===== config.mk =====
export PLATFORM = ihp-sg13g2
export DESIGN_NAME = matvec_engine
export DESIGN_NICKNAME = d
export VERILOG_FILES = /design/src/rtl/matvec_engine.sv
export SDC_FILE = /design/constraint.sdc
export NUM_CORES = 2
export LEC_CHECK = 0
export ABC_AREA = 1
export BUFFER_PORTS_ARGS = -buffer_cell sg13g2_buf_2
export CORE_MARGIN = 24
export CORE_UTILIZATION = 40
export CTS_CLUSTER_DIAMETER = 80
export DETAILED_ROUTE_END_ITERATION = 10
export PLACE_DENSITY = 0.56
export SYNTH_ARGS = -nofsm -noshare
export SYNTH_HDL_FRONTEND = slang
export SYNTH_SLANG_ARGS = --single-unit

===== constraint.sdc =====
create_clock -name clk -period 7.1 [get_ports clk]
set_clock_uncertainty 0.1 [all_clocks]
set_input_delay 0.71 -clock clk [delete_from_list [all_inputs] [get_ports clk]]
set_output_delay 0.71 -clock clk [all_outputs]
set_load 0.02 [all_outputs]

===== src/rtl/matvec_engine.sv =====
// Multi-lane matrix-vector multiply engine: LANES parallel MACs against an owned vector SRAM,
// matrix rows streamed in LANES-wide beats, one dot product per row on a valid/ready output.
module matvec_engine #(
    parameter int DATA_WIDTH = 8,
    parameter int LANES      = 4,
    parameter int ACC_WIDTH  = 32,
    parameter int VEC_DEPTH  = 16,
    parameter int ADDR_WIDTH = 4
) (
    input  logic                        clk,
    input  logic                        rst,
    input  logic                        cfg_valid,
    output logic                        cfg_ready,
    input  logic [ADDR_WIDTH:0]         cfg_hdim,
    input  logic [7:0]                  cfg_vdim,
    input  logic                        cfg_signed,
    input  logic                        vec_we,
    input  logic [ADDR_WIDTH-1:0]       vec_addr,
    input  logic [LANES*DATA_WIDTH-1:0] vec_din,
    input  logic [LANES*DATA_WIDTH-1:0] in_data,
    input  logic                        in_valid,
    output logic                        in_ready,
    output logic [ACC_WIDTH-1:0]        out_data,
    output logic                        out_valid,
    input  logic                        out_ready,
    output logic                        busy,
    output logic                        err
);
    localparam int VW = LANES * DATA_WIDTH;
    localparam int HW = ADDR_WIDTH + 1;

    typedef enum logic [1:0] {
        ST_IDLE,
        ST_PREFETCH,
        ST_RUN
    } state_t;

    state_t                  state_q, state_d;
    logic [HW-1:0]           hdim_q, hdim_d;
    logic [7:0]              vdim_q, vdim_d;
    logic [7:0]              row_q, row_d;
    logic                    signed_q, signed_d;
    logic [ADDR_WIDTH-1:0]   col_q, col_d;
    logic [ACC_WIDTH-1:0]    acc_q, acc_d;
    logic [ACC_WIDTH-1:0]    out_data_q, out_data_d;
    logic                    out_valid_q, out_valid_d;
    logic                    err_q, err_d;
    logic [VW-1:0]           rd_data_q, rd_data_d;

    logic [VW-1:0]           mem [VEC_DEPTH];

    logic                    last_col;
    logic                    accept;
    logic                    pop;
    logic                    cfg_illegal;
    logic                    vec_wr;
    logic [ADDR_WIDTH-1:0]   next_col;
    logic [ADDR_WIDTH-1:0]   rd_addr;
    logic [ACC_WIDTH-1:0]    beat_sum;
    logic [ACC_WIDTH-1:0]    row_sum;

    logic signed [DATA_WIDTH:0]     op_a [LANES];
    logic signed [DATA_WIDTH:0]     op_b [LANES];
    logic signed [2*DATA_WIDTH+1:0] prod [LANES];

    assign cfg_ready   = (state_q == ST_IDLE);
    assign busy        = (state_q != ST_IDLE) || out_valid_q;
    assign err         = err_q;
    assign out_data    = out_data_q;
    assign out_valid   = out_valid_q;

    assign last_col    = ({1'b0, col_q} == (hdim_q - HW'(1)));
    assign in_ready    = (state_q == ST_RUN) && !(last_col && out_valid_q && !out_ready);
    assign accept      = in_valid && in_ready;
    assign pop         = out_valid_q && out_ready;
    assign vec_wr      = vec_we && !busy;
    assign cfg_illegal = (cfg_hdim == '0) || (cfg_hdim > HW'(VEC_DEPTH)) || (cfg_vdim == 8'd0);

    // Reading the upcoming column on accept keeps one beat per cycle, including across rows.
    assign next_col  = last_col ? '0 : col_q + ADDR_WIDTH'(1);
    assign rd_addr   = (state_q == ST_RUN) ? (accept ? next_col : col_q) : '0;
    assign rd_data_d = mem[rd_addr];

    // Operands widened by one bit so one signed multiplier covers both signed and unsigned jobs.
    always_comb begin
        beat_sum = '0;
        for (int i = 0; i < LANES; i++) begin
            op_a[i]  = {signed_q & in_data[i*DATA_WIDTH + DATA_WIDTH - 1],
                        in_data[i*DATA_WIDTH +: DATA_WIDTH]};
            op_b[i]  = {signed_q & rd_data_q[i*DATA_WIDTH + DATA_WIDTH - 1],
                        rd_data_q[i*DATA_WIDTH +: DATA_WIDTH]};
            prod[i]  = op_a[i] * op_b[i];
            beat_sum = beat_sum + ACC_WIDTH'(prod[i]);
        end
    end

    assign row_sum = ((col_q == '0) ? '0 : acc_q) + beat_sum;

    always_comb begin
        state_d     = state_q;
        hdim_d      = hdim_q;
        vdim_d      = vdim_q;
        signed_d    = signed_q;
        col_d       = col_q;
        row_d       = row_q;
        acc_d       = acc_q;
        out_data_d  = out_data_q;
        out_valid_d = out_valid_q && !pop;
        err_d       = err_q;

        case (state_q)
            ST_IDLE: begin
                if (cfg_valid) begin
                    if (cfg_illegal) begin
                        err_d = 1'b1;
                    end else begin
                        err_d    = 1'b0;
                        hdim_d   = cfg_hdim;
                        vdim_d   = cfg_vdim;
                        signed_d = cfg_signed;
                        col_d    = '0;
                        row_d    = '0;
                        acc_d    = '0;
                        state_d  = ST_PREFETCH;
                    end
                end
            end
            ST_PREFETCH: begin
                state_d = ST_RUN;
            end
            ST_RUN: begin
                if (accept) begin
                    if (last_col) begin
                        out_data_d  = row_sum;
                        out_valid_d = 1'b1;
                        acc_d       = '0;
                        col_d       = '0;
                        row_d       = row_q + 8'd1;
                        if (row_q == (vdim_q - 8'd1)) begin
                            state_d = ST_IDLE;
                        end
                    end else begin
                        acc_d = row_sum;
                        col_d = col_q + ADDR_WIDTH'(1);
                    end
                end
            end
            default: begin
                state_d = ST_IDLE;
            end
        endcase

        if (vec_we && busy) begin
            err_d = 1'b1;
        end
    end

    always_ff @(posedge clk or posedge rst) begin
        if (rst) begin
            state_q     <= ST_IDLE;
            hdim_q      <= '0;
            vdim_q      <= '0;
            signed_q    <= 1'b0;
            col_q       <= '0;
            row_q       <= '0;
            acc_q       <= '0;
            out_data_q  <= '0;
            out_valid_q <= 1'b0;
            err_q       <= 1'b0;
            rd_data_q   <= '0;
        end else begin
            state_q     <= state_d;
            hdim_q      <= hdim_d;
            vdim_q      <= vdim_d;
            signed_q    <= signed_d;
            col_q       <= col_d;
            row_q       <= row_d;
            acc_q       <= acc_d;
            out_data_q  <= out_data_d;
            out_valid_q <= out_valid_d;
            err_q       <= err_d;
            rd_data_q   <= rd_data_d;
        end
    end

    // Vector storage is deliberately not reset.
    always_ff @(posedge clk) begin
        if (vec_wr) begin
            mem[vec_addr] <= vec_din;
        end
    end

endmodule


==> summary.txt <==
count leader, synth - nand2_1
Detailed Place HPWL - 144000 microns
Commonest cells post-synth - nand2_1, o21ai_1, dfrbpq_1
tap cells - 0
global route overflow - 0
dpl cells - 6967
filler instances - 12.7k
Synth top area share - 37.8%
register bit total from synthesis - 638
Final Hold Violating Endpoints - 0
CTS root buffer - buf_16
Ports - 125
RD Place Congestion - 0.460
post-synthesis sequential area ratio - 37.8%
Iteration-0 DRC Markers - 1751
yosys warns - 1
port buffer count - 124
Setup CP Type - register to register
synthesized area - 0.0826 sq mm
Post-CTS Setup Inserts - 0
startpoint types - register
detailed-route via count - 40.8k
status - complete, but fails checks
Final setup viols - 0
Post-Syn Area per Cell - 13.2 sq um
vias in the first global route - 40.5k
minimum clock period - 6.29 ns
final wirelength - 178000 microns
first-pass GRT wire length - 273000 microns
Clk Latency, worst-skew pair - 0.36 ns
DRC - 0
final slew viol count - 0
total global-route track usage - 9.04%
most frequent cell on the critical path - xor2_1
H-tree depth - 4
CTS buffer count - 101
initial antenna violation count - 1
violated checks - max-fanout violations
Worst path slowest cell - dfrbpq_1
share of post-route cells with drive strength above 1 - 5.06%
actual slew at the worst max-slew pin - 1.26 ns
CTS Hold Bufs - 0
post-route insts no fill - 7095
CTS sink cnt - 638
post_cts resized - 0
Synth-to-Final Area Change - 11.9%
count of cell types in the netlist - 36
largest cells by area after synthesis - dfrbpq_1, nand2_1, o21ai_1
worst path required time - 7.24 ns
Final period util - 88.6%
die height - 502 microns
post-synthesis cell count - 6267
worst rel slew slack - 49.7%
Worst Hold Class - register to register
CTS clk-pin slew, worst paths - 0.03 ns
max-cap violations - 0
Die ar. - 0.252 sq mm
Setup TNS Final - 0 ns
Largest stage delay, worst path - 0.37 ns
core area - 0.204 sq mm
crit path DAT - 6.43 ns
Post-synth top flop - dfrbpq_1
CP endpoint kind - register
# rows - 119
CTS tree - done
max-fanout violation count - 1
DR vias/cell - 5.75
f_max - 159 MHz
initial core utilization - 40.4%
CP Max Fanout - 8
routed length per placed instance - 25.1 microns
1st-pass router iterations - 5
largest net degree at the start of global routing - 17
worst hold slack - 0.184 ns
number of routed nets with antenna violations - 0
NumNets Final - 7158
top cell type by total area after synthesis - dfrbpq_1
Max clock buf depth - 3
RSZ-0062 raised after global routing - false
Die X-Extent - 502 microns
==> per-layer routing <==
layer	wire length (microns)	GRT usage, %
Metal5	120	0
Metal4	4240	0.0886
Metal3	79300	14.9
Metal2	94700	21.8
==> through the flow <==
stage / utilization (%) / worst slack [ns] / instance area (sq um)
after floorplan: - / 1.96 / 86300
after global placement: 42.6 / 0.858 / 87000
after detailed placement: 42.6 / 0.766 / 87000
after CTS: 45.2 / 0.818 / 92400
after global routing: 45.2 / 0.104 / 92400
final: 45.2 / 0.807 / 92400
==> kinds of logic after synthesis <==
kind of cell	Yosys count	synth area share (%)
other cells	1	0.00879
xor+xnor	674	11.8
buf+inv	963	8.35
flops	638	37.8
mux	56	1.23
compound gates	1384	15.7
simple gates	2551	25.1
==> state kept, by name, indices dropped and copies added (netlist names) <==
name	flops
rd_data_q	32
err	1
row_q	8
vdim_q	8
mem	512
acc_q	32
hdim_q	5
state_q	2
col_q	4
out_valid	1
signed_q	1
out_data	32
==> worst max-delay path, delay by kind of cell, from the launching register on <==
kind | cells | cell delay (ns)
buffers and inverters | 8 | 1.18
XOR/XNOR | 11 | 1.90
AND/OR/NAND/NOR | 14 | 1.68
flip-flops | 1 | 0.37
AO/OA/AOI/OAI | 6 | 0.94
==> path summary, 6_finish.rpt <==
path,endpoint,depth (start not counted),from,slack [ns]
worst max-delay path,out_data[31]$_DFFE_PP0P_,39,signed_q$_DFFE_PP0P_,0.81
min in group asynchronous,out_data[29]$_DFFE_PP0P_,3,rst,0.74
max in group asynchronous,rd_data_q[9]$_DFF_PP0_,5,rst,5.57
worst min register to register,mem[2][1]$_DFFE_PP_,2,mem[2][1]$_DFFE_PP_,0.18
worst max register to register,out_data[31]$_DFFE_PP0P_,39,signed_q$_DFFE_PP0P_,0.81
worst min-delay path,mem[2][1]$_DFFE_PP_,2,mem[2][1]$_DFFE_PP_,0.18
==> cell usage in the layout, fill, tap and decap left out <==
cell	n
nor2b_1	149
buf_8	2
tiehi	512
antennanp	2
inv_1	556
inv_8	1
nand2_2	87
nor2_1	265
nand2_1	1279
xnor2_1	376
mux2_1	56
nor4_1	3
buf_2	129
and3_1	1
buf_1	463
xor2_1	298
inv_4	3
nand4_1	21
o21ai_1	807
a21oi_1	445
nor2_2	1
nand2b_2	5
nand3b_1	33
or2_1	11
inv_2	8
nand2b_1	188
a22oi_1	55
nor3_1	22
nand3_1	392
nor2b_2	1
and2_1	93
buf_16	116
a21oi_2	6
a221oi_1	3
dfrbpq_1	638
a21o_1	68
==> layout make-up <==
class	count	area, sq um	share of cell area (%)
Clock buffer	118	5310	5.75
Tie cell	512	3720	4.02
Clock inverter	8	49.0	0.0530
Timing Repair Buffer	592	4530	4.90
Multi-Input combinational cell	4665	44400	48.1
Antenna cell	2	10.9	0.0118
Inverter	560	3090	3.34
Sequential cell	638	31300	33.8
Power is left out: the tool's default activity adds up to more than one toggle a clock period on the data nets, which glitch-free logic cannot reach.
